[src/rtl/rx_deframer.sv]
// Receive-side frame parser: hunts for the sync word, captures the generator seed, buffers payload words.
// Optional statistics counters are built when RX_DEFRAMER_STATS_EN is defined; otherwise they read as 0.
//
//   state   | meaning
//   HUNT    | sliding two-byte search for SYNC_WORD
//   STATE   | shifting in the 4 seed bytes
//   PAYLOAD | assembling byte pairs into words and pushing them to the FIFO

module rx_deframer #(
   parameter int          PAYLOAD_WORDS = 32,
   parameter int          FIFO_DEPTH    = 4,
   parameter int          GAP_TIMEOUT   = 4096,
   parameter logic [15:0] SYNC_WORD     = 16'hCAFE
) (
   input  logic        clk,
   input  logic        rst,
   input  logic        rx_enable,
   input  logic [7:0]  rx_data,
   input  logic        rx_done,
   output logic [15:0] word_out,
   output logic        word_valid,
   input  logic        word_ready,
   output logic        next_key_en,
   output logic        sync_en,
   output logic [31:0] sync_state_out,
   output logic        in_frame,
   output logic        frame_err,
   output logic        ovf_err,
   output logic [15:0] frame_count,
   output logic [15:0] err_count
);

   localparam int AW  = $clog2(FIFO_DEPTH);
   localparam int CW  = $clog2(FIFO_DEPTH + 1);
   localparam int WCW = (PAYLOAD_WORDS > 1) ? $clog2(PAYLOAD_WORDS) : 1;
   localparam int TW  = $clog2(GAP_TIMEOUT);

   typedef enum logic [1:0] {HUNT, STATE, PAYLOAD} state_t;

   state_t           state_q, state_d;
   logic [7:0]       prev_q;
   logic [1:0]       byte_cnt_q;
   logic [WCW-1:0]   word_cnt_q;
   logic [TW-1:0]    gap_q;
   logic [23:0]      seed_sr_q;
   logic [7:0]       hi_q;

   logic [15:0]      mem [FIFO_DEPTH];
   logic [AW-1:0]    wr_q, rd_q;
   logic [CW-1:0]    count_q;

   logic byte_en, gap_tc, timeout, seed_done, frame_done, push_req;
   logic pop, full, push_ok, drop, flush;

   assign byte_en = rx_enable && rx_done;
   assign gap_tc  = (gap_q == '0);

   always_ff @(posedge clk) begin
      if (rst) state_q <= HUNT;
      else     state_q <= state_d;
   end

   always_comb begin
      state_d    = state_q;
      timeout    = 1'b0;
      seed_done  = 1'b0;
      frame_done = 1'b0;
      push_req   = 1'b0;
      if (!rx_enable) begin
         state_d = HUNT;
      end else begin
         case (state_q)
            HUNT: begin
               if (rx_done && ({prev_q, rx_data} == SYNC_WORD)) state_d = STATE;
            end
            STATE: begin
               if (rx_done) begin
                  if (byte_cnt_q == 2'd3) begin
                     seed_done = 1'b1;
                     state_d   = PAYLOAD;
                  end
               end else if (gap_tc) begin
                  timeout = 1'b1;
                  state_d = HUNT;
               end
            end
            PAYLOAD: begin
               if (rx_done) begin
                  if (byte_cnt_q[0]) begin
                     push_req = 1'b1;
                     if (word_cnt_q == WCW'(PAYLOAD_WORDS - 1)) begin
                        frame_done = 1'b1;
                        state_d    = HUNT;
                     end
                  end
               end else if (gap_tc) begin
                  timeout = 1'b1;
                  state_d = HUNT;
               end
            end
            default: state_d = HUNT;
         endcase
      end
   end

   assign in_frame = (state_q != HUNT);

   // Byte/word bookkeeping and the inter-byte gap down-counter
   always_ff @(posedge clk) begin
      if (rst) begin
         prev_q     <= '0;
         byte_cnt_q <= '0;
         word_cnt_q <= '0;
         gap_q      <= TW'(GAP_TIMEOUT - 1);
         seed_sr_q  <= '0;
         hi_q       <= '0;
      end else begin
         if (!rx_enable || frame_done)            prev_q <= '0;
         else if (state_q == HUNT && rx_done)     prev_q <= rx_data;

         if (state_q == HUNT)                     byte_cnt_q <= '0;
         else if (byte_en)                        byte_cnt_q <= byte_cnt_q + 2'd1;

         if (state_q != PAYLOAD)                  word_cnt_q <= '0;
         else if (push_req)                       word_cnt_q <= word_cnt_q + WCW'(1);

         if (byte_en || state_q == HUNT)          gap_q <= TW'(GAP_TIMEOUT - 1);
         else if (!gap_tc)                        gap_q <= gap_q - TW'(1);

         if (state_q == STATE && byte_en)         seed_sr_q <= {seed_sr_q[15:0], rx_data};
         if (state_q == PAYLOAD && byte_en && !byte_cnt_q[0]) hi_q <= rx_data;
      end
   end

   assign word_valid = (count_q != '0);
   assign full       = (count_q == CW'(FIFO_DEPTH));
   assign pop        = word_valid && word_ready;
   assign push_ok    = push_req && (!full || pop);
   assign drop       = push_req && !push_ok;
   assign flush      = !rx_enable || seed_done;
   assign word_out   = word_valid ? mem[rd_q] : '0;

   always_ff @(posedge clk) begin
      if (push_ok) mem[wr_q] <= {hi_q, rx_data};
   end

   always_ff @(posedge clk) begin
      if (rst || flush) begin
         wr_q    <= '0;
         rd_q    <= '0;
         count_q <= '0;
      end else begin
         if (push_ok) wr_q <= wr_q + AW'(1);
         if (pop)     rd_q <= rd_q + AW'(1);
         case ({push_ok, pop})
            2'b10:   count_q <= count_q + CW'(1);
            2'b01:   count_q <= count_q - CW'(1);
            default: count_q <= count_q;
         endcase
      end
   end

   always_ff @(posedge clk) begin
      if (rst) begin
         sync_en        <= 1'b0;
         sync_state_out <= '0;
         next_key_en    <= 1'b0;
         frame_err      <= 1'b0;
         ovf_err        <= 1'b0;
      end else begin
         sync_en     <= seed_done;
         next_key_en <= pop && rx_enable;
         frame_err   <= timeout;
         ovf_err     <= drop;
         if (seed_done) sync_state_out <= {seed_sr_q, rx_data};
      end
   end

`ifdef RX_DEFRAMER_STATS_EN
   logic [15:0] frame_count_q, err_count_q;

   always_ff @(posedge clk) begin
      if (rst) begin
         frame_count_q <= '0;
         err_count_q   <= '0;
      end else begin
         if (frame_done && frame_count_q != 16'hFFFF) frame_count_q <= frame_count_q + 16'd1;
         if ((timeout || drop) && err_count_q != 16'hFFFF) err_count_q <= err_count_q + 16'd1;
      end
   end

   assign frame_count = frame_count_q;
   assign err_count   = err_count_q;
`else
   assign frame_count = '0;
   assign err_count   = '0;
`endif

endmodule

[config.mk]
export PLATFORM = asap7
export DESIGN_NAME = rx_deframer
export DESIGN_NICKNAME = d
export VERILOG_FILES = /design/src/rtl/rx_deframer.sv
export SDC_FILE = /design/constraint.sdc
export NUM_CORES = 1
export LEC_CHECK = 0
export CAP_MARGIN = 20
export CORE_ASPECT_RATIO = 0.5
export CORE_UTILIZATION = 44
export CORNER = TC
export DETAILED_ROUTE_END_ITERATION = 10
export DONT_BUFFER_PORTS = 1
export SLEW_MARGIN = 20
export SYNTH_ARGS = -nofsm -noshare
export SYNTH_HDL_FRONTEND = slang
export SYNTH_SLANG_ARGS = --single-unit
[constraint.sdc]
# times in ps, capacitances in fF
create_clock -name clk -period 297 [get_ports clk]
set_input_delay 59.4 -clock clk [delete_from_list [all_inputs] [get_ports clk]]
set_output_delay 59.4 -clock clk [all_outputs]
set_load 2 [all_outputs]
# Word-level counts from Yosys, hierarchy flattened
# Memory sizes are Yosys's and may differ from the RTL's. A register that Yosys moved wholly into a read port is not among the register bits.
# Cells that the tools add are included.
# W data, S select, Z words.
[word_totals]
mem_count = 1
output_inout_bits = 86
register_bits = 104
mem_bits_rw = 64
input_bits = 13
[classes]
n_eq_ne = 13
n_mux = 28
reduce_logical = 32
addsub = 7
bitwise = 2
[memory_table]
columns = ["name", "words", "width", "read_ports", "rd_clocked_by_memory_dff", "wr", "line_no", "rtl"]
rows = [
  ["mem", 4, 16, 1, 1, 1, "48", "logic [15:0] mem [FIFO_DEPTH];"],
]
[ops]
columns = ["operator", "count"]
rows = [
  ["$mux W2", 9],
  ["$eq A16 B16 Y1 const B", 1],
  ["$mux W1", 16],
  ["$mux W16", 1],
  ["$logic_not A12 Y1", 1],
  ["$reduce_or A2 Y1", 6],
  ["$sub A12 B1 Y12 const B", 1],
  ["$logic_and A1 B1 Y1", 10],
  ["$ne A3 B3 Y1 const B", 3],
  ["$add A2 B1 Y2 const B", 3],
  ["$eq A2 B2 Y1 const B", 3],
  ["$pmux W2 S3", 1],
  ["$pmux W3 S2", 1],
  ["$add A5 B1 Y5 const B", 1],
  ["$eq A5 B5 Y1 const B", 1],
  ["$logic_or A1 B1 Y1", 5],
  ["$eq A2 B1 Y1 const B", 2],
  ["$logic_not A1 Y1", 4],
  ["$ne A2 B2 Y1 const B", 2],
  ["$reduce_and A4 Y1", 1],
  ["$reduce_bool A2 Y1", 2],
  ["$reduce_or A4 Y1", 1],
  ["$add A3 B1 Y3 const B", 1],
  ["$eq A3 B3 Y1 const B", 1],
  ["4 further kinds", 5],
]

# Depth between registers and ports, before layout
# Gate-level depths: netlist of run 1.
[logic_depth]
word_depth = 8
mapped_depth = 9
depth_no_buf = 5

# Worst setup path after synthesis of run 1
# OpenSTA, ideal clock, no wires.
[synth_timing]
path_kind = "input to register"
from = "input port word_ready"
to = "memory mem[1][11]"
required_ps = 279.0
path_slack_ps = 22.7
arrival_time_ps = 256.3
cell_stages = 8
path_cell_list = "BUFx3 > INVx1 > AND4x1 > BUFx3 > OR4x1 > BUFx3 > NAND2x1 > OA21x2"
[synth_via]
elab_chain_cells = 5
[synth_lines]
columns = ["item", "line_no", "rtl"]
rows = [
  ["start: declaration", "22", "input logic word_ready,"],
  ["$logic_and A1 B1 Y1", "137", "assign pop = word_valid && word_ready;"],
  ["$logic_or A1 B1 Y1", "138", "assign push_ok = push_req && (!full || pop);"],
  ["$logic_and A1 B1 Y1", "138", ""],
  ["$mux W1", "144", "if (push_ok) mem[wr_q] <= {hi_q, rx_data};"],
  ["$mux W1 (not written as such)", "144", ""],
  ["end: declaration", "48", ""],
]
# No other way between the ends.

==> impl_metrics.csv, run 1 <==
group,metric,value,unit
sta,final_hold_viol_count,0,
worst_setup_path,r2r_slack,19,ps
worst_setup_path,start_kind,"register",
yosys,ys_async_sr_fraction,0,%
yosys,netlist_instances,864,
worst_setup_path,reg2regPathDepth,5,
global_routing,grt_pass1_wl,3.27,mm
sta,fin_crit,319,ps
clock_tree,clock_latency,78,ps
place,port-buffer-count,0,
worst_setup_path,worstReg2RegStart,"state_q[0]",
clock_tree,clkTransAtPathRegs,13,ps
worst_setup_path,critical_path_class,"register to output pin",
clock_tree,cts_buffer_depth,2,
worst_setup_path,r2r-end,"prev_q[1]",
sta,layout_setup_ws,-22.4,ps
sta,skew,6.14,ps
sta,maxSlewHeadroom,55.4,%
yosys,synth.yosys.seq_area_share,45.0,%
final_layout,nets,876,
worst_setup_path,path_cells,"BUFx16f > NAND2x1 > OA211x2 > OA21x2",
worst_setup_path,cp.arrival,260,ps
worst_setup_path,end_kind,"output pin",
global_routing,grt_pass1_vias,6241,
yosys,ys_types,30,
die,initial_core_util,44.5,%
drt,wl,2.11,mm
sta,fin_crit_sh,108,%
die,rows,41,
worst_setup_path,worst_path_max_delay_cell,"DFFHQNx2",
sta,tns,-329,ps
pwr,totalPowerFinal,1.50,mW
sta,tightest_slew,143,ps
pwr,leakage,118,nW
drt,m3_length,927,um
clock_tree,root_buffer,"BUFx8",
place,dp_slack,22.0,ps
drt,post_drt_wl_per_cell,2.21,um
yosys,ys_ff_latch,170,
sta,setup_violations,16,
drt,postRouteAntennaNets,0,
drt,drt-m2-wl,919,um
final_layout,multi_input_area,48.4,um^2
worst_hold_path,hold_class,"input pin to register",
drt,via_count,7074,
worst_setup_path,slowest_delay,69,ps
sta,grt_setup_unrepaired,"true",
global_routing,track_usage,8.01,%
place,routabilityCongestion,0.546,
final_layout,area_delta_synth_final,7.33,%
die,die_area,322,um^2
yosys,avgSynthCellArea,0.128,um^2
final_layout,final_core_util,47.8,%
worst_hold_path,holdPathStages,2,
worst_setup_path,crit_required,238,ps
die,pin_count,99,
final_layout,mostFrequentLayoutCells,"168 x DFFHQNx1, 144 x NAND2x1, 120 x INVx1",
final_layout,drive_gt1_share,33.6,%
run_status,violations,"setup timing",
pwr,powerDensity,12700,nW/um^2
run,drv_cap,0,
die,core_area,247,um^2
pwr,ir_drop,5.24,mV
sta,drv_slew,0,
final_layout,fillerInstances,1227,
final_layout,final_common_cell,"DFFHQNx1",
worst_hold_path,hp-start,"rst",
run_status,status,"finished with violations",
die,die_w,24.4,um
drt,drt_iter0_drc,169,
clock_tree,cts_tree,"done",
clock_tree,clkSinkCount,170,
yosys,synth_area,110,um^2
place,dp.final_hpwl,1.31,mm
worst_setup_path,cp_max_fo,32,
yosys,yosysWarnings,1,
drt,drtPass1Iterations,3,
drt,viasPerCell,7.38,
clock_tree,htree_levels,4,
yosys,synthFlopType,"DFFHQNx1",
clock_tree,cts-buffers-inserted,17,
sta,max_freq,3130,MHz
final_layout,seqCellArea,49.6,um^2
die,die_h,13.2,um
drt,wl_m4,200,um
final_layout,n_antenna_cell,0,
worst_hold_path,hold_end,"ovf_err",
global_routing,grt.overflow.total,0,
drt,drcViolationCount,0,
global_routing,grt_max_degree,66,
==> cell families after synthesis <==
group           synth area share, %
compound gates                 23.7
simple gates                   18.3
buf+inv                        11.2
flops                          45.0
xor+xnor                       1.75
other cells                  0.0397
==> layout make-up <==
cell class	count	area share (%)
Multi-Input combinational cell	480	40.9
Tap cell	82	2.02
Inverter	122	4.54
Clock inverter	4	0.246
Timing Repair Buffer	40	3.52
Sequential cell	170	41.9
Clock buffer	28	5.64
Tie cell	32	1.18
==> cells in the mapped netlist (6+ instances only) <==
library cell / instances / area share [%]
AND2x2: 12 / 0.95
AND3x1: 23 / 1.8
AND4x1: 10 / 0.93
AND5x1: 6 / 0.63
AO21x1: 45 / 3.6
BUFx2: 79 / 5.2
BUFx3: 7 / 0.56
DFFHQNx1: 170 / 45
INVx1: 121 / 4.8
NAND2x1: 144 / 11
NOR2x1: 6 / 0.48
OA211x2: 105 / 11
OA21x2: 85 / 7.9
OAI21x1: 6 / 0.63
OR3x1: 6 / 0.48
OR4x1: 8 / 0.74
XOR2x2: 8 / 1.2
==> sequential cells by signal, summed over array words and instances, names as in the netlist, named ones only <==
name	cells
mem	64
sync_state_out	32
seed_sr_q	24
gap_q	12
hi_q	8
prev_q	8
word_cnt_q	5
count_q	3
byte_cnt_q	2
rd_q	2
state_q	2
wr_q	2
frame_err	1
next_key_en	1
ovf_err	1
sync_en	1
==> stage by stage <==
step	cells	instance area [um^2]	hold WS (ps)
CTS	957	118	1.68
floorplan	895	112	50.1
finish	958	118	5.02
detailed placement	911	110	51.9
global route	958	118	0.733
global placement	911	110	51.6
==> layer usage <==
layer | GRT usage, % | vias up | part of all wire (%)
M2 | 19.6 | 3859 | 43
M6 | 0 | 0 | 0
M3 | 14.2 | 341 | 44
M7 | 0 | - | 0
M5 | 2.34 | 0 | 3.1
M4 | 3.44 | 74 | 9.5
M1 | - | 2800 | -
==> how the worst max path moves through the flow <==
stage                           from            to  slack [ps]
after detailed placement     rx_done    mem[1][10]          22
after global routing        register  word_out[13]         -32
after CTS                   register   word_out[9]         -23
after global placement       rx_done     mem[1][9]          23
after floorplan           word_ready    mem[1][11]          23
final                       register  word_out[13]         -22
==> worst max-delay path: cells and delay by family (launching register included) <==
kind	cells	cell delay (ps)
AOI/OAI and AO/OA	2	64
DFF	1	69
and+or+nand+nor	1	11
buffers and inverters	1	32
==> power breakdown <==
group          switching, mW  total (mW)  internal (mW)  leakage [nW]
Sequential           0.00968       0.702          0.693          37.4
Combinational         0.0277      0.0560         0.0283          70.1
Clock                  0.278       0.739          0.462          10.4
==> timing repair <==
action,4_1_cts,5_1_grt
setup buffers,1,0
cloned,1,1
endpoints found under the hold margin,64,0
pin swaps,1,3
hold buffers,12,0
resized for setup,9,2
setup endpoints to repair,17,16
Power figures use the tool's default switching activity.
==> run 2: changes to the inputs <==
--- a/config.mk
+++ b/config.mk
@@ -11,6 +11,7 @@
 export CORNER = TC
 export DETAILED_ROUTE_END_ITERATION = 10
 export DONT_BUFFER_PORTS = 1
+export SETUP_SLACK_MARGIN = 40.0
 export SLEW_MARGIN = 20
 export SYNTH_ARGS = -nofsm -noshare
 export SYNTH_HDL_FRONTEND = slang
==> run 2 against run 1 <==
  * The flow still finishes with violations (setup timing)
  * First-iteration DRC count increased by 41%
  * Highest routed layer is now M7
  * Setup slack worse by 20 ps
  * Fmax decreased by 6.0%
  * Global-route usage is 0.72 points higher
  * Sequential power grew 0.6%
  * Core utilization is 4.5 points higher
==> impl_metrics.csv, run 2 (synthesis results as in run 1) <==
group,metric,value,unit
drt,drcViolationCount,0,
pwr,p_sw_share,21.5,%
worst_setup_path,critical_path_class,"register to output pin",
global_routing,grt_max_degree,66,
final_layout,nets,923,
sta,grt_setup_unrepaired,"true",
place,routabilityCongestion,0.538,
die,initial_core_util,44.5,%
run_status,status,"finished with violations",
clock_tree,cts_tree,"done",
sta,layout_setup_ws,-42.8,ps
final_layout,area_delta_synth_final,17.5,%
final_layout,reg.largest.list,"mem x64, sync_state_out x32, seed_sr_q x24",
sta,fin_crit_sh,114,%
pwr,powerDensity,11600,nW/um^2
worst_setup_path,path_cells,"BUFx16f > OA211x2 > OA21x2",
die,pin_count,99,
drt,drt-m2-wl,1.01,mm
sta,maxSlewHeadroom,55.7,%
clock_tree,cts-buffers-inserted,17,
drt,top_layer_used,"M7",
sta,setup_violations,16,
sta,drv_slew,0,
die,die_h,13.2,um
drt,postRouteAntennaNets,0,
die,core_area,247,um^2
run,drv_cap,0,
worst_setup_path,worst_path_max_delay_cell,"DFFHQNx2",
worst_setup_path,end_kind,"output pin",
pwr,ir_drop,4.43,mV
clock_tree,cts_buffer_depth,2,
worst_setup_path,cp.arrival,280,ps
place,dp.final_hpwl,1.32,mm
run_status,violations,"setup timing",
worst_setup_path,worstPathBufferInverterCount,1,
drt,via_count,7611,
pwr,p_int,1.18,mW
clock_tree,clkSinkCount,170,
drt,drtPass1Iterations,6,
final_layout,largest_register_ffs,64,
sta,tightest_slew,142,ps
global_routing,grt.overflow.total,0,
sta,hold_ws,6.45,ps
sta,tns,-513,ps
final_layout,largest-register,"mem",
final_layout,drive_gt1_share,45.4,%
place,port-buffer-count,0,
die,rows,41,
die,die_area,322,um^2
clock_tree,htree_levels,4,
worst_setup_path,crit_required,238,ps
sta,skew,6.38,ps
final_layout,final_common_cell,"DFFHQNx1",
worst_setup_path,slowest_delay,63,ps
sta,fin_crit,340,ps
pwr,power.share.clock,48.8,%
drt,drt_iter0_drc,239,
sta,max_freq,2940,MHz
pwr,p_sw,0.322,mW
drt,m3_length,1.10,mm
global_routing,grt_pass1_wl,3.52,mm
clock_tree,clock_latency,81,ps
worst_setup_path,cp_max_fo,64,
clock_tree,root_buffer,"BUFx8",
pwr,combinationalPowerShare,4.1,%
die,die_w,24.4,um
drt,wl_m4,242,um
final_layout,n_antenna_cell,0,
final_layout,mostFrequentLayoutCells,"168 x DFFHQNx1, 116 x INVx1, 105 x OA211x2",
global_routing,grt_pass1_vias,6721,
global_routing,track_usage,8.74,%
worst_setup_path,start_kind,"register",
drt,viasPerCell,7.59,
pwr,totalPowerFinal,1.50,mW
pwr,seqPwrFrac,47.2,%
pwr,leakage,144,nW
worst_setup_path,cp_top_family,"compound AO/OA/AOI/OAI gates",
place,dp_slack,20.3,ps
drt,post_drt_wl_per_cell,2.42,um
sta,final_hold_viol_count,0,
worst_hold_path,hold_class,"input pin to register",
drt,wl,2.43,mm
clock_tree,clkTransAtPathRegs,13,ps
run 2: cell count changes in the layout (fill, tap and decap cells not counted), moves of 3 or more:
cell     change
NAND2x1     -65
NAND2x2     +65
BUFx2        +3
BUFx3       +11
BUFx12f      +6
BUFx4f       -3
BUFx10       +3
BUFx6f      +21
INVx1        -4
run 2: area by class of cell:
type	count	area, um^2
fillers	1235	118
inverters	122	5.51
repair buffers	87	11.1
clock buffers	25	6.37
tie cells	32	1.40
well taps	82	2.39
flip-flops and latches	170	49.6
clock inverters	5	0.394
multi-input cells	480	52.7
run 2: metrics by stage:
stage | std cells | cell area (um^2) | utilization, %
after global routing | 1003 | 130 | 52.3
after global placement | 907 | 110 | 44.3
final | 1003 | 130 | 52.3
after CTS | 978 | 125 | 50.4
after floorplan | 895 | 112 | -
after detailed placement | 907 | 110 | 44.3
run 2: power groups by stage:
stage	sequential [mW]	clock, mW	combinational [mW]
2_1_floorplan	0.719	0	0.0556
3_3_place_gp	0.720	0	0.0477
3_5_place_dp	0.720	0	0.0483
4_1_cts	0.706	0.738	0.0582
5_1_grt	0.706	0.761	0.0639
6_report	0.706	0.731	0.0607
run 2: layer usage:
metal / up-vias / global-route usage [%]
M7: - / 0
M6: 2 / 0
M5: 4 / 2.94
M4: 97 / 3.55
M3: 437 / 16.0
M2: 4180 / 20.6
M1: 2891 / -
run 2: worst reg2reg max path, delay by kind of cell, from the launching register on:
| kind | cells | stage delay (ps) |
|---|---|---|
| flops | 1 | 59 |
| simple gates | 3 | 94 |
| compound gates | 1 | 22 |
| buf+inv | 4 | 104 |
run 2: path summary, 6_finish.rpt:
check	cells past startpoint	to	slack (ps)	from
min	2	ovf_err	6	rst
max	3	word_out[3]	-43	register
min reg2reg	1	gap_q[3]	53	gap_q[3]
max reg2reg	8	mem[0][9]	4	count_q[0]
run 2: timing repair:
item	CTS	global route
setup buffers	20	15
hold buffers	12	0
endpoints found under the setup margin	93	134
gates cloned	9	10
resized for setup	107	58
endpoints found under the hold margin	64	0
pin swaps	33	43
==> run 3: changes to the inputs <==
--- a/config.mk
+++ b/config.mk
@@ -7,6 +7,7 @@
 export LEC_CHECK = 0
 export CAP_MARGIN = 20
 export CORE_ASPECT_RATIO = 0.5
+export CORE_MARGIN = 2.5
 export CORE_UTILIZATION = 44
 export CORNER = TC
 export DETAILED_ROUTE_END_ITERATION = 10
==> run 3 against run 2 <==
  * The flow still finishes with violations (setup timing)
  * Clock power shrank 3.8%
  * Critical path depth is 1 higher
  * Clock skew rose by 0.30 ps
  * Largest power group is now registers
  * Hold slack improved by 3.4 ps
  * Non-clock buffer count is 8 lower
  * Routed wire length up 1.6%
  * Setup slack better by 13 ps
==> impl_metrics.csv, run 3 (synthesis results as in run 1) <==
group,metric,value,unit
final_layout,largest-register,"mem",
worst_hold_path,hold_class,"input pin to register",
pwr,powerDensity,11500,nW/um^2
final_layout,drive_gt1_share,45.2,%
sta,skew,6.68,ps
drt,post_drt_wl_per_cell,2.49,um
worst_setup_path,r2r_slack,9,ps
worst_hold_path,holdPathStages,2,
sta,maxSlewHeadroom,46.0,%
place,port-buffer-count,0,
final_layout,reg.largest.list,"mem x64, sync_state_out x32, seed_sr_q x24",
clock_tree,cts_tree,"done",
worst_setup_path,critical_path_class,"register to output pin",
clock_tree,root_buffer,"BUFx8",
pwr,p_sw_share,21.0,%
sta,final_hold_viol_count,0,
run_status,status,"finished with violations",
global_routing,grt_pass1_vias,6406,
sta,max_freq,3060,MHz
sta,drv_slew,0,
die,initial_core_util,45.8,%
worst_setup_path,crit_required,238,ps
die,rows,40,
pwr,totalPowerFinal,1.47,mW
sta,layout_setup_ws,-29.5,ps
pwr,seqPwrFrac,48.1,%
pwr,combinationalPowerShare,4.1,%
sta,fin_crit_sh,110,%
global_routing,grt_pass1_wl,3.54,mm
worst_hold_path,hold_end,"ovf_err",
place,routabilityCongestion,0.530,
run_status,violations,"setup timing",
die,pin_count,99,
die,core_area,241,um^2
final_layout,largest_register_ffs,64,
sta,grt_setup_unrepaired,"true",
final_layout,area_delta_synth_final,15.9,%
worst_setup_path,r2r-end,"mem[2][7]",
drt,drcViolationCount,0,
clock_tree,clock_latency,79,ps
drt,drtPass1Iterations,6,
run,drv_cap,0,
worst_setup_path,worstReg2RegStart,"count_q[0]",
final_layout,seqCellArea,49.6,um^2
worst_setup_path,cp_max_fo,32,
global_routing,grt.overflow.total,0,
die,die_h,16.2,um
drt,drt_iter0_drc,150,
global_routing,grt_max_degree,66,
final_layout,mostFrequentLayoutCells,"167 x DFFHQNx1, 117 x INVx1, 105 x OA211x2",
clock_tree,htree_levels,4,
final_layout,n_antenna_cell,0,
clock_tree,clkSinkCount,170,
final_layout,multi_input_area,52.8,um^2
clock_tree,cts_buffer_depth,2,
drt,viasPerCell,7.46,
clock_tree,cts-buffers-inserted,17,
worst_setup_path,end_kind,"output pin",
die,die_w,27.4,um
worst_hold_path,hp-start,"rst",
drt,postRouteAntennaNets,0,
pwr,leakage,139,nW
drt,via_count,7404,
sta,hold_ws,9.82,ps
pwr,p_int,1.16,mW
pwr,power.share.clock,47.8,%
worst_setup_path,start_kind,"register",
final_layout,nets,915,
drt,wl,2.47,mm
final_layout,final_common_cell,"DFFHQNx1",
global_routing,track_usage,6.28,%
worst_setup_path,reg2regPathDepth,7,
die,die_area,443,um^2
pwr,ir_drop,4.18,mV
sta,tightest_slew,173,ps
final_layout,fillerInstances,1220,
clock_tree,clkTransAtPathRegs,12,ps
sta,setup_violations,16,
pwr,p_sw,0.309,mW
place,dp.final_hpwl,1.49,mm
worst_setup_path,cp.arrival,267,ps
sta,fin_crit,327,ps
==> run 3: area by class of cell <==
type | count | area share [%]
timing repair buffer | 79 | 7.54
clock buffer | 28 | 5.02
clock inverter | 1 | 0.0570
tie | 32 | 1.10
sequential | 170 | 38.8
multi-input combinational | 480 | 41.3
inverter | 122 | 4.29
tap | 80 | 1.83
==> run 3: worst max path at each step <==
| stage | start | to | cells after the start |
|---|---|---|---|
| global route | register | word_out[10] | 4 |
| finish | register | word_out[10] | 4 |
| CTS | register | word_out[10] | 4 |
| global placement | count_q[0] | mem[3][10] | 5 |
| floorplan | state_q[0] | mem[2][10] | 6 |
| detailed placement | count_q[0] | mem[3][10] | 5 |
==> run 3: metrics by stage <==
step	setup slack, ps	utilization (%)	instance area (um^2)	setup TNS [ps]	instances
2_1_floorplan	36.3	-	112	0	895
3_3_place_gp	26.3	45.7	110	0	912
3_5_place_dp	23.5	45.7	110	0	912
4_1_cts	-28.2	51.1	123	-397	966
5_1_grt	-37.8	53.1	128	-545	992
6_report	-29.5	53.1	128	-390	992
==> run 3: power by group through the flow <==
stage | sequential [mW] | clock [mW] | combinational [mW]
6_report | 0.707 | 0.703 | 0.0607
2_1_floorplan | 0.719 | 0 | 0.0556
3_5_place_dp | 0.720 | 0 | 0.0481
5_1_grt | 0.707 | 0.732 | 0.0645
3_3_place_gp | 0.720 | 0 | 0.0477
4_1_cts | 0.707 | 0.710 | 0.0571
==> run 3: what timing repair did <==
item / CTS / global route
endpoints found under the setup margin: 98 / 127
gates cloned: 3 / 12
hold endpoints to repair: 64 / 0
gates resized for setup: 87 / 57
setup buffers: 10 / 14
pin swaps: 37 / 50
hold buffers: 12 / 0
==> run 3: routing by layer <==
| metal | part of all wire [%] | track usage (%) | vias to the layer above | wire length [um] |
|---|---|---|---|---|
| M6 | 0 | 0 | 0 | 0 |
| M3 | 46 | 11.8 | 400 | 1130 |
| M7 | 0 | 0 | - | 0 |
| M1 | - | - | 2874 | - |
| M5 | 4.9 | 2.74 | 0 | 122 |
| M4 | 9.7 | 2.65 | 95 | 240 |
| M2 | 40 | 13.6 | 4035 | 978 |
==> run 3: worst max-delay path: stages, from the launching register on <==
cell and delay [ps]:
DFFHQNx2 70, BUFx12f 29, NAND2x1 12, OA211x2 37, OA21x2 28
